### config.mk
export PLATFORM = asap7
export DESIGN_NAME = irq_aggregator
export DESIGN_NICKNAME = d
export VERILOG_FILES = /design/src/rtl/irq_pkg.sv /design/src/rtl/irq_condition.sv /design/src/rtl/irq_aggregator.sv
export SDC_FILE = /design/constraint.sdc
export NUM_CORES = 1
export LEC_CHECK = 0
export BUFFER_PORTS_ARGS = -buffer_cell BUFx2_ASAP7_75t_R
export CORE_MARGIN = 0.75
export CORE_UTILIZATION = 56
export CORNER = BC
export CTS_BUF_LIST = BUFx8_ASAP7_75t_R
export DETAILED_ROUTE_END_ITERATION = 16
export PLACE_DENSITY = 0.83
export SYNTH_ARGS = -nofsm -noshare
export SYNTH_HDL_FRONTEND = slang
export SYNTH_SLANG_ARGS = --single-unit
### constraint.sdc
# times in ps, capacitances in fF
create_clock -name clk -period 192 [get_ports clk]
set_input_delay 9.6 -clock clk [delete_from_list [all_inputs] [get_ports clk]]
set_output_delay 9.6 -clock clk [all_outputs]
set_load 10 [all_outputs]
### src/rtl/irq_pkg.sv
// Shared types, limits and the fixed-priority helper for the interrupt aggregator.
package irq_pkg;

  localparam int MAX_SRC  = 32;
  localparam int MAX_SYNC = 4;

  typedef enum logic [1:0] {
    IDLE = 2'd0,
    REQ  = 2'd1,
    HOLD = 2'd2
  } irq_state_e;

  // Index of the lowest set bit; 0 when the vector is empty.
  function automatic logic [4:0] lowest_set(input logic [MAX_SRC-1:0] v);
    logic [4:0] idx;
    idx = '0;
    for (int i = MAX_SRC - 1; i >= 0; i--) begin
      if (v[i]) idx = 5'(i);
    end
    return idx;
  endfunction

endpackage

### src/rtl/irq_condition.sv
// One interrupt channel: synchroniser, polarity, previous-value register and set pulse.
module irq_condition
  import irq_pkg::*;
#(
  parameter int SYNC_STAGES = 2
) (
  input  logic clk,
  input  logic reset,
  input  logic src_i,
  input  logic edge_i,
  input  logic invert_i,
  input  logic armed_i,
  output logic set_o
);

  logic [SYNC_STAGES-1:0] sync_q;
  logic                   prev_q;
  logic                   cond;

  assign cond = sync_q[SYNC_STAGES-1] ^ invert_i;

  always_ff @(posedge clk) begin
    if (reset) begin
      sync_q <= '0;
      prev_q <= 1'b0;
    end else begin
      sync_q <= {sync_q[SYNC_STAGES-2:0], src_i};
      prev_q <= cond;
    end
  end

  // Level sources bypass arming; only edge detection waits for the chain to fill.
  assign set_o = edge_i ? (cond & ~prev_q & armed_i) : cond;

endmodule

### src/rtl/irq_aggregator.sv
// N_SRC-channel interrupt aggregator: pending/mask latches, fixed-priority pick, REQ/ack handshake.
module irq_aggregator
  import irq_pkg::*;
#(
  parameter  int N_SRC       = 8,
  parameter  int SYNC_STAGES = 2,
  localparam int ID_W        = $clog2(N_SRC)
) (
  input  logic             clk,
  input  logic             reset,
  input  logic [N_SRC-1:0] src_in,
  input  logic [N_SRC-1:0] cfg_edge,
  input  logic [N_SRC-1:0] cfg_invert,
  input  logic             mask_wr,
  input  logic [N_SRC-1:0] mask_d,
  input  logic             irq_ack,
  output logic             irq,
  output logic [ID_W-1:0]  irq_id,
  output logic [N_SRC-1:0] pending,
  output logic [N_SRC-1:0] mask_q
);

  localparam logic [2:0] ARM_CYC = 3'(SYNC_STAGES + 1);

  irq_state_e       state_q, state_d;
  logic [ID_W-1:0]  irq_id_q, irq_id_d;
  logic [N_SRC-1:0] pending_q, pending_d;
  logic [N_SRC-1:0] set, clr, elig;
  logic [2:0]       arm_q;
  logic             armed;
  logic             ack_ok;

  assign armed = (arm_q == ARM_CYC);

  for (genvar g = 0; g < N_SRC; g++) begin : g_ch
    irq_condition #(.SYNC_STAGES(SYNC_STAGES)) u_cond (
      .clk      (clk),
      .reset    (reset),
      .src_i    (src_in[g]),
      .edge_i   (cfg_edge[g]),
      .invert_i (cfg_invert[g]),
      .armed_i  (armed),
      .set_o    (set[g])
    );
  end

  assign elig = pending_q & mask_q;

  always_comb begin
    state_d  = state_q;
    irq_id_d = irq_id_q;
    ack_ok   = 1'b0;
    unique case (state_q)
      IDLE: if (|elig) begin
        irq_id_d = ID_W'(lowest_set(MAX_SRC'(elig)));
        state_d  = REQ;
      end
      // ID stays frozen here; a newly arriving higher-priority source waits for the next IDLE.
      REQ: if (irq_ack) begin
        ack_ok  = 1'b1;
        state_d = HOLD;
      end else if (!mask_q[irq_id_q]) begin
        state_d = IDLE;
      end
      HOLD:    state_d = IDLE;
      default: state_d = IDLE;
    endcase
  end

  // Set beats clear so an edge arriving during the ack cycle is not lost.
  always_comb begin
    clr = '0;
    if (ack_ok) clr[irq_id_q] = 1'b1;
    pending_d = (pending_q & ~clr) | set;
  end

  always_ff @(posedge clk) begin
    if (reset) begin
      state_q   <= IDLE;
      irq_id_q  <= '0;
      pending_q <= '0;
      mask_q    <= '0;
      arm_q     <= '0;
    end else begin
      state_q   <= state_d;
      irq_id_q  <= irq_id_d;
      pending_q <= pending_d;
      if (mask_wr) mask_q <= mask_d;
      if (!armed) arm_q <= arm_q + 3'd1;
    end
  end

  assign irq     = (state_q == REQ);
  assign irq_id  = irq_id_q;
  assign pending = pending_q;

endmodule

==> results of run 1 <==
## repair_timing
action | CTS | global route
gates resized for setup | 0 | 0
endpoints found under the hold margin | 18 | 0
hold buffers | 21 | 0
## per-layer routing
metal | global-route usage | up-vias | share of wire
M3 | 0.185 | 128 | 0.49
M1 | - | 896 | -
M2 | 0.183 | 1089 | 0.36
M5 | 0.0414 | 0 | 0.059
M7 | 0 | - | 0
M4 | 0.0320 | 40 | 0.095
M6 | 0 | 0 | 0
## flip-flops by register name, summed over array words and instances (netlist names)
signal	flops
arm_q	3
pending	8
irq_id	3
g_ch.u_cond.prev_q	8
state_q	2
g_ch.u_cond.sync_q	16
mask_q	8
## stage by stage
| stage | setup slack (ps) | cell area, µm² |
|---|---|---|
| after CTS | 38.1 | 37.5 |
| after global placement | 40.4 | 34.9 |
| final | 38.2 | 37.5 |
| after detailed placement | 38.1 | 34.9 |
| after floorplan | 31.5 | 30.0 |
| after global routing | 34.5 | 37.5 |
## path summary, 6_finish.rpt
path	from	endpoint	slack, ps	cells past startpoint
worst max-delay path	irq_id[0]	pending[6]	38	4
worst min-delay path	cfg_edge[2]	pending[2]	0.5	4
worst max register to register	irq_id[0]	pending[6]	38	4
worst min register to register	g_ch[3].u_cond.sync_q[0]	g_ch[3].u_cond.sync_q[1]	32	1
## power by group
| part | internal [mW] | switching [mW] | total, mW |
|---|---|---|---|
| clock network | 0.124 | 0.128 | 0.252 |
| logic | 0.0949 | 0.116 | 0.211 |
| registers | 0.407 | 0.0273 | 0.435 |
## logic make-up after synthesis
group           share of synthesized area
simple gates                        0.217
compound gates                      0.191
flops                               0.466
buf+inv                            0.0826
xor+xnor                           0.0428
## Yosys cell counts (all sizes together)
master and count:
AND2 23, AND3 2, AND4 4, AO21 13, AO221 1, AO32 8, AOI21 2, AOI22 1
BUF 7, DFFHQN 48, INV 42, NAND2 21, NOR2 14, OA21 3, OA211 12, OA22 4
OA222 1, OAI21 2, OAI22 3, OR2 3, OR3 3, OR4 2, OR5 1, XNOR2 8
## area by class of cell
type,instances,area share
inverters,42,0.0505
flip-flops and latches,48,0.373
well taps,52,0.0404
clock buffers,5,0.0233
clock inverters,2,0.00389
multi-input cells,131,0.361
repair buffers,76,0.148
## worst max-delay path, delay by kind of cell (launching register included)
kind | cells | cell delay [ps]
AND/OR/NAND/NOR | 1 | 43
flip-flops | 1 | 67
buffers and inverters | 1 | 16
AO/OA/AOI/OAI | 2 | 25
==> metrics.yaml, run 1 <==
status:
  run_status: "finished, final reports clean"
sta:
  slew_viol_final: 0
  fmax_mhz: 6500
  hold-worst-slack_ps: 0.525
  grt_setup_unrepaired: "false"
  min_period_ps: 154
  fin_crit_sh: 0.801
  setup-tns-final_ps: 0
  hold_viol: 0
  tightest_slew_ps: 86.1
  clock-skew-final_ps: 1.94
  slew_headroom: 0.731
  setup_violations: 0
detailed_routing:
  vias: 2153
  drc: 0
  wl_m3_um: 257
  finalWirelength_um: 529
  drt_first_pass_iters: 2
  postRouteAntennaNets: 0
  wl_m2_um: 189
  wl_m4_um: 50
  drtIter0Drc: 16
  viasPerCell: 6.05
  routedWlPerCell_um: 1.49
finish:
  regArea_um2: 14.0
  fin_util: 0.733
  fillerInstances: 275
  fin_cells: 356
  area_growth_pct: 25.0
  final_common_cell: "BUFx2"
  finalNetCount: 340
  drive_gt1_frac: 0.464
  layout_common_cells: "76 x BUFx2, 48 x DFFHQNx1, 39 x INVx1"
  num_antenna_cells: 0
  multi_input_area_um2: 13.5
power_and_ir_drop:
  peakVddDrop_mv: 5.10
  powerDensity_mw_per_mm2: 23900
  total_power_mw: 0.898
  p_leak_nw: 22.5
setup_path:
  critPathSlowestCell: "DFFHQNx1"
  cp_max_fo: 11
  path_class: "reg -> reg"
  max_stage_delay_ps: 67
  path_cells: "AND4x1 > AO21x1 > AOI21x1 > BUFx2"
  worst_setup_path_start_kind: "flop"
  arrival_ps: 189
  end_kind: "flop"
  cp.required_ps: 227
clock_tree:
  insertion_delay_ps: 37
  clock_sinks: 48
  clk_pin_slew_ps: 14
  root_buffer: "BUFx8"
  numCtsBuffers: 5
  clk_path_buf_depth: 2
  postCtsSetupRepairBufs: 0
  cts_tree: "done"
  htreeDepth: 2
place:
  hpwlAfterDp_um: 385
  place.gp.congestion: 0.536
  port_buffers: 55
  dp.cells: 328
grt:
  grt_remaining_overflow: 0
  grt.total_usage: 0.0907
  grt_max_degree: 36
  grt_pass1_vias: 2170
  grt_pass1_wl_um: 884
synth:
  syn_nets: 264
  syn_avg_cell_area_um2: 0.132
  yosysWarnings: 1
  ys_types: 28
  ys_seq_area_frac: 0.466
  synth_top_area_frac: 0.466
  yosys.area.top_type: "DFFHQNx1"
  ys_ff_latch: 48
  netlist_top_cells_area: "DFFHQNx1 47%, AND2x2 6.7%, NAND2x1 6.1%"
  syn_area_um2: 30.0
  synthCells: 228
floorplanning:
  fp.coreArea_um2: 51.2
  die_area_um2: 77.8
  ios: 56
  die_h_um: 8.82
  initial_core_util: 0.586
  row_count: 26
  die_w_um: 8.82
job:
  drv_cap: 0
worst_hold_path:
  hold_class: "in -> reg"
Note: power is estimated with default switching activity, not from simulation.
==> inputs of run 2 (changes only) <==
- clock period: 192 -> 145 ps (I/O delays scaled with it)
==> metrics.yaml, run 2 (synthesis results as in run 1) <==
status:
  run_status: "finished, final reports clean"
sta:
  slew_headroom: 0.753  # +0.0220
  fmax_mhz: 7060  # +8.6%
  setup_violations: 0  # unchanged
  tightest_slew_ps: 79.1  # -7.05 ps
  fin_crit_sh: 0.976  # +0.175
  slew_viol_final: 0  # unchanged
  clock-skew-final_ps: 1.95  # +0.0122 ps
  grt_setup_unrepaired: "false"
  hold_viol: 0  # unchanged
  hold-worst-slack_ps: 0.00164  # -0.524 ps
  min_period_ps: 142  # -12.2 ps
  setup-tns-final_ps: 0  # unchanged
  setup_ws_ps: 3.42  # -34.8 ps
detailed_routing:
  viasPerCell: 5.93  # -1.9%
  finalWirelength_um: 579  # +9.5%
  routedWlPerCell_um: 1.53  # +2.8%
  drc: 0  # unchanged
  wl_m4_um: 56  # +12%
  vias: 2248  # +4.4%
  drtIter0Drc: 23  # +7
  wl_m3_um: 297  # +16%
  postRouteAntennaNets: 0  # unchanged
  wl_m2_um: 194  # +2.6%
  drt_first_pass_iters: 4  # +2
power_and_ir_drop:
  combPwrFrac: 0.249  # +0.014
  p_clk_frac: 0.295  # +0.014
  total_power_mw: 1.25  # +40%
  power.share.switching: 0.297  # -0.00550
  p_int_mw: 0.881  # +41%
  switchingPower_mw: 0.372  # +37%
  peakVddDrop_mv: 10.0  # +96%
  seqPwrFrac: 0.456  # -0.028
  p_leak_nw: 24.9  # +10%
  powerDensity_mw_per_mm2: 31500  # +32%
grt:
  grt.total_usage: 0.0992  # +0.00858
  grt_max_degree: 36  # unchanged
  grt_pass1_vias: 2341  # +7.9%
  grt_remaining_overflow: 0  # unchanged
  grt_pass1_wl_um: 961  # +8.7%
setup_path:
  r2r-end: "state_q[0]"
  arrival_ps: 178  # -11 ps
  cp_max_fo: 4  # -7
  startpoint: "pending[2]"
  crit_path_end: "state_q[0]"
  path_class: "reg -> reg"
  cp.required_ps: 181  # -46 ps
  worstRegToRegCells: 4  # unchanged
  worst_setup_path_start_kind: "flop"
  path_cells: "OAI22x1 > OR5x1 > AND2x2 > AO32x1"
  max_stage_delay_ps: 48  # -19 ps
  end_kind: "flop"
  critPathSlowestCell: "DFFHQNx1"
  r2r_slack_ps: 3  # -35 ps
  rr_startpoint: "pending[2]"
job:
  drv_cap: 0  # unchanged
floorplanning:
  die_area_um2: 77.8  # unchanged
  row_count: 26  # unchanged
  die_w_um: 8.82  # unchanged
  fp.coreArea_um2: 51.2  # unchanged
  ios: 56  # unchanged
  die_h_um: 8.82  # unchanged
  initial_core_util: 0.586  # unchanged
clock_tree:
  clk_path_buf_depth: 2  # unchanged
  htreeDepth: 2  # unchanged
  cts_tree: "done"
  clock_sinks: 48  # unchanged
  root_buffer: "BUFx8"
  clk_pin_slew_ps: 13  # about the same
  numCtsBuffers: 5  # unchanged
  postCtsSetupRepairBufs: 0  # unchanged
  insertion_delay_ps: 37  # about the same
place:
  dpl_cell_area_um2: 36.1  # +3.3%
  hpwlAfterDp_um: 404  # +4.8%
  place.gp.congestion: 0.531  # -0.95%
  dp.cells: 339  # +3.4%
  dp_slack_ps: -2.19  # -40.3 ps
  port_buffers: 55  # unchanged
finish:
  num_antenna_cells: 0  # unchanged
  layout_common_cells: "82 x BUFx2, 46 x DFFHQNx1, 32 x INVx1"
  finalNetCount: 362  # +6.5%
  fin_area_um2: 39.8  # +6.0%
  fin_cells: 379  # +6.5%
  largest_register_ffs: 16  # unchanged
  fillerInstances: 255  # -7.3%
  top_register: "g_ch.u_cond.sync_q"
  fin_util: 0.777  # +0.0442
  final_common_cell: "BUFx2"
  area_growth_pct: 32.5
  drive_gt1_frac: 0.529  # +0.0652
worst_hold_path:
  hold_class: "in -> reg"
==> run 2: changes by cell type in the layout (fill, tap and decap cells not counted), sizes merged <==
cell	delta
BUF	+23
==> run 2: timing repair <==
action | CTS | global route
setup endpoints to repair | 0 | 6
hold buffers | 32 | 0
endpoints found under the hold margin | 22 | 0
gates resized for setup | 0 | 7
==> run 2: worst min-delay path by stage <==
| stage | endpoint | depth (start not counted) | from |
|---|---|---|---|
| floorplan | state_q[1] | 1 | irq_ack |
| global placement | g_ch[0].u_cond.sync_q[0] | 2 | src_in[0] |
| detailed placement | g_ch[4].u_cond.sync_q[0] | 2 | src_in[4] |
| CTS | g_ch[1].u_cond.prev_q | 3 | cfg_invert[1] |
| global route | g_ch[5].u_cond.prev_q | 3 | cfg_invert[5] |
| finish | g_ch[5].u_cond.prev_q | 3 | cfg_invert[5] |
==> run 2: final cells by class <==
class / count / area, µm² / share of cell area
Timing Repair Buffer: 98 / 7.44 / 0.187
Clock buffer: 6 / 1.05 / 0.0264
Sequential cell: 48 / 14.0 / 0.353
Tap cell: 52 / 1.52 / 0.0381
Inverter: 42 / 2.03 / 0.0510
Multi-Input combinational cell: 131 / 13.5 / 0.340
Clock inverter: 2 / 0.175 / 0.00440
==> run 2: routing by layer <==
| layer | vias up | share of wire | global-route usage |
|---|---|---|---|
| M1 | 941 | - | - |
| M2 | 1132 | 0.34 | 0.190 |
| M3 | 135 | 0.51 | 0.217 |
| M4 | 40 | 0.097 | 0.0346 |
| M5 | 0 | 0.052 | 0.0386 |
| M6 | 0 | 0 | 0 |
| M7 | - | 0 | 0 |
==> run 2: power groups by stage <==
stage | registers (mW) | logic, mW | clock network, mW
finish | 0.571 | 0.313 | 0.369
global route | 0.573 | 0.325 | 0.386
CTS | 0.571 | 0.310 | 0.372
detailed placement | 0.586 | 0.289 | 0
global placement | 0.585 | 0.288 | 0
floorplan | 0.586 | 0.217 | 0
==> run 2: worst max-delay path, delay by kind of cell, from the launching register on <==
| kind | cells | cell delay (ps) |
|---|---|---|
| AND/OR/NAND/NOR | 2 | 57 |
| AO/OA/AOI/OAI | 2 | 36 |
| flip-flops | 1 | 48 |
==> inputs of run 3 (changes only) <==
- PLACE_DENSITY: 0.83 -> unset
- PLACE_DENSITY_LB_ADDON: unset -> 0.08
==> metrics.yaml, run 3 (synthesis results as in run 1) <==
finish:
  final_common_cell: "BUFx2"
  top_register: "g_ch.u_cond.sync_q"
  finalNetCount: 368  # +1.7%
  layout_common_cells: "83 x BUFx2, 48 x DFFHQNx1, 32 x INVx1"
  fin_cells: 385  # +1.6%
  drive_gt1_frac: 0.532  # +0.00248
  largest_register_ffs: 16  # unchanged
  num_antenna_cells: 0  # unchanged
  area_growth_pct: 34.5
clock_tree:
  htreeDepth: 2  # unchanged
  clk_pin_slew_ps: 15  # +2 ps
  cts_tree: "done"
  clock_sinks: 48  # unchanged
  numCtsBuffers: 5  # unchanged
  insertion_delay_ps: 37  # about the same
  clk_path_buf_depth: 2  # unchanged
  root_buffer: "BUFx8"
floorplanning:
  initial_core_util: 0.586  # unchanged
  die_h_um: 8.82  # unchanged
  die_w_um: 8.82  # unchanged
  die_area_um2: 77.8  # unchanged
  row_count: 26  # unchanged
  ios: 56  # unchanged
  fp.coreArea_um2: 51.2  # unchanged
sta:
  tightest_slew_ps: 67.8  # -11.3 ps
  min_period_ps: 142  # +0.914 ps
  clock-skew-final_ps: 2.68  # +0.733 ps
  fin_crit_sh: 0.983  # +0.00630
  hold_viol: 0  # unchanged
  slew_viol_final: 0  # unchanged
  fmax_mhz: 7020  # -0.64%
  slew_headroom: 0.788  # +0.0353
  hold-worst-slack_ps: 0.0694  # +0.0678 ps
  setup_violations: 0  # unchanged
detailed_routing:
  postRouteAntennaNets: 0  # unchanged
  viasPerCell: 5.98  # +0.89%
  drtIter0Drc: 53  # +130%
  finalWirelength_um: 568  # -1.9%
  drt_first_pass_iters: 4  # unchanged
  vias: 2304  # +2.5%
  drc: 0  # unchanged
  routedWlPerCell_um: 1.48  # -3.4%
status:
  run_status: "finished, final reports clean"
grt:
  grt.total_usage: 0.0960  # -0.00324
  grt_max_degree: 30  # -17%
  grt_pass1_wl_um: 947  # -1.5%
  grt_pass1_vias: 2317  # -1.0%
  grt_remaining_overflow: 0  # unchanged
setup_path:
  worstRegToRegCells: 5  # +1
  end_kind: "flop"
  path_class: "reg -> reg"
  worst_setup_path_start_kind: "flop"
  critPathTopFamily: "flip-flops"
  cp_max_fo: 4  # unchanged
  crit_buf_inv: 2  # +2
  path_depth: 5  # +1
  max_stage_delay_ps: 46  # -2 ps
  arrival_ps: 178  # about the same
  path_cells: "INVx1 > BUFx3 > AND4x1 > NAND2x1 > AO32x1"
  critPathSlowestCell: "DFFHQNx1"
  cp.required_ps: 180  # about the same
place:
  hpwlAfterDp_um: 424  # +5.0%
  dp.cells: 341  # +0.59%
  place.gp.congestion: 0.549  # +3.2%
  port_buffers: 55  # unchanged
power_and_ir_drop:
  p_leak_nw: 25.5  # +2.3%
  powerDensity_mw_per_mm2: 31400  # -0.29%
  peakVddDrop_mv: 10.3  # +3.1%
worst_hold_path:
  min_path_cells: 3  # unchanged
  hold_class: "in -> reg"
job:
  drv_cap: 0  # unchanged
## run 3: final timing paths
| path | start | to | slack [ps] |
|---|---|---|---|
| max | state_q[0] | pending[2] | 3 |
| min | cfg_invert[3] | g_ch[3].u_cond.prev_q | 0.07 |
| max reg2reg | state_q[0] | pending[2] | 3 |
| min reg2reg | g_ch[1].u_cond.sync_q[0] | g_ch[1].u_cond.sync_q[1] | 33 |
## run 3: worst min-delay path: cells and delay by family
kind / cells / cell delay [ps]
xor gates and xnor gates: 1 / 17
and+or+nand+nor: 1 / 14
buffers and inverters: 1 / 10
## run 3: layout make-up
class                   instances  area [µm²]
well taps                      52        1.52
flip-flops and latches         48        14.0
clock inverters                 2       0.175
fillers                       275        10.8
multi-input cells             131        13.5
inverters                      42        2.03
clock buffers                   6        1.05
repair buffers                104        8.06
## run 3: what timing repair did
item	CTS	global route
endpoints found under the setup margin	2	8
hold buffers	31	1
gates cloned	0	0
hold endpoints to repair	23	1
resized for setup	3	5
setup buffers	1	3
## run 3: metal layers
layer	wire, µm	share of wire	vias up	global-route usage
M3	282	0.50	138	0.199
M5	24	0.042	0	0.0336
M4	52	0.092	35	0.0320
M7	0	0	-	0
M2	209	0.37	1178	0.201
M6	0	0	0	0
M1	-	-	953	-
## run 3: report_power, final
group          internal, mW  switching (mW)  total (mW)
Sequential            0.539          0.0310       0.570
Combinational         0.155           0.170       0.325
Clock                 0.197           0.177       0.374
## run 3: through the flow
stage	worst slack, ps	power [mW]	setup TNS, ps	util	instance area, µm²
6_report	2.50	1.27	0	0.789	40.4
5_1_grt	-1.03	1.30	-1.30	0.789	40.4
4_1_cts	1.75	1.26	0	0.780	39.9
3_5_place_dp	2.13	0.876	0	0.709	36.3
3_3_place_gp	3.90	0.875	0	0.709	36.3
2_1_floorplan	-6.45	0.803	-6.45	-	30.1
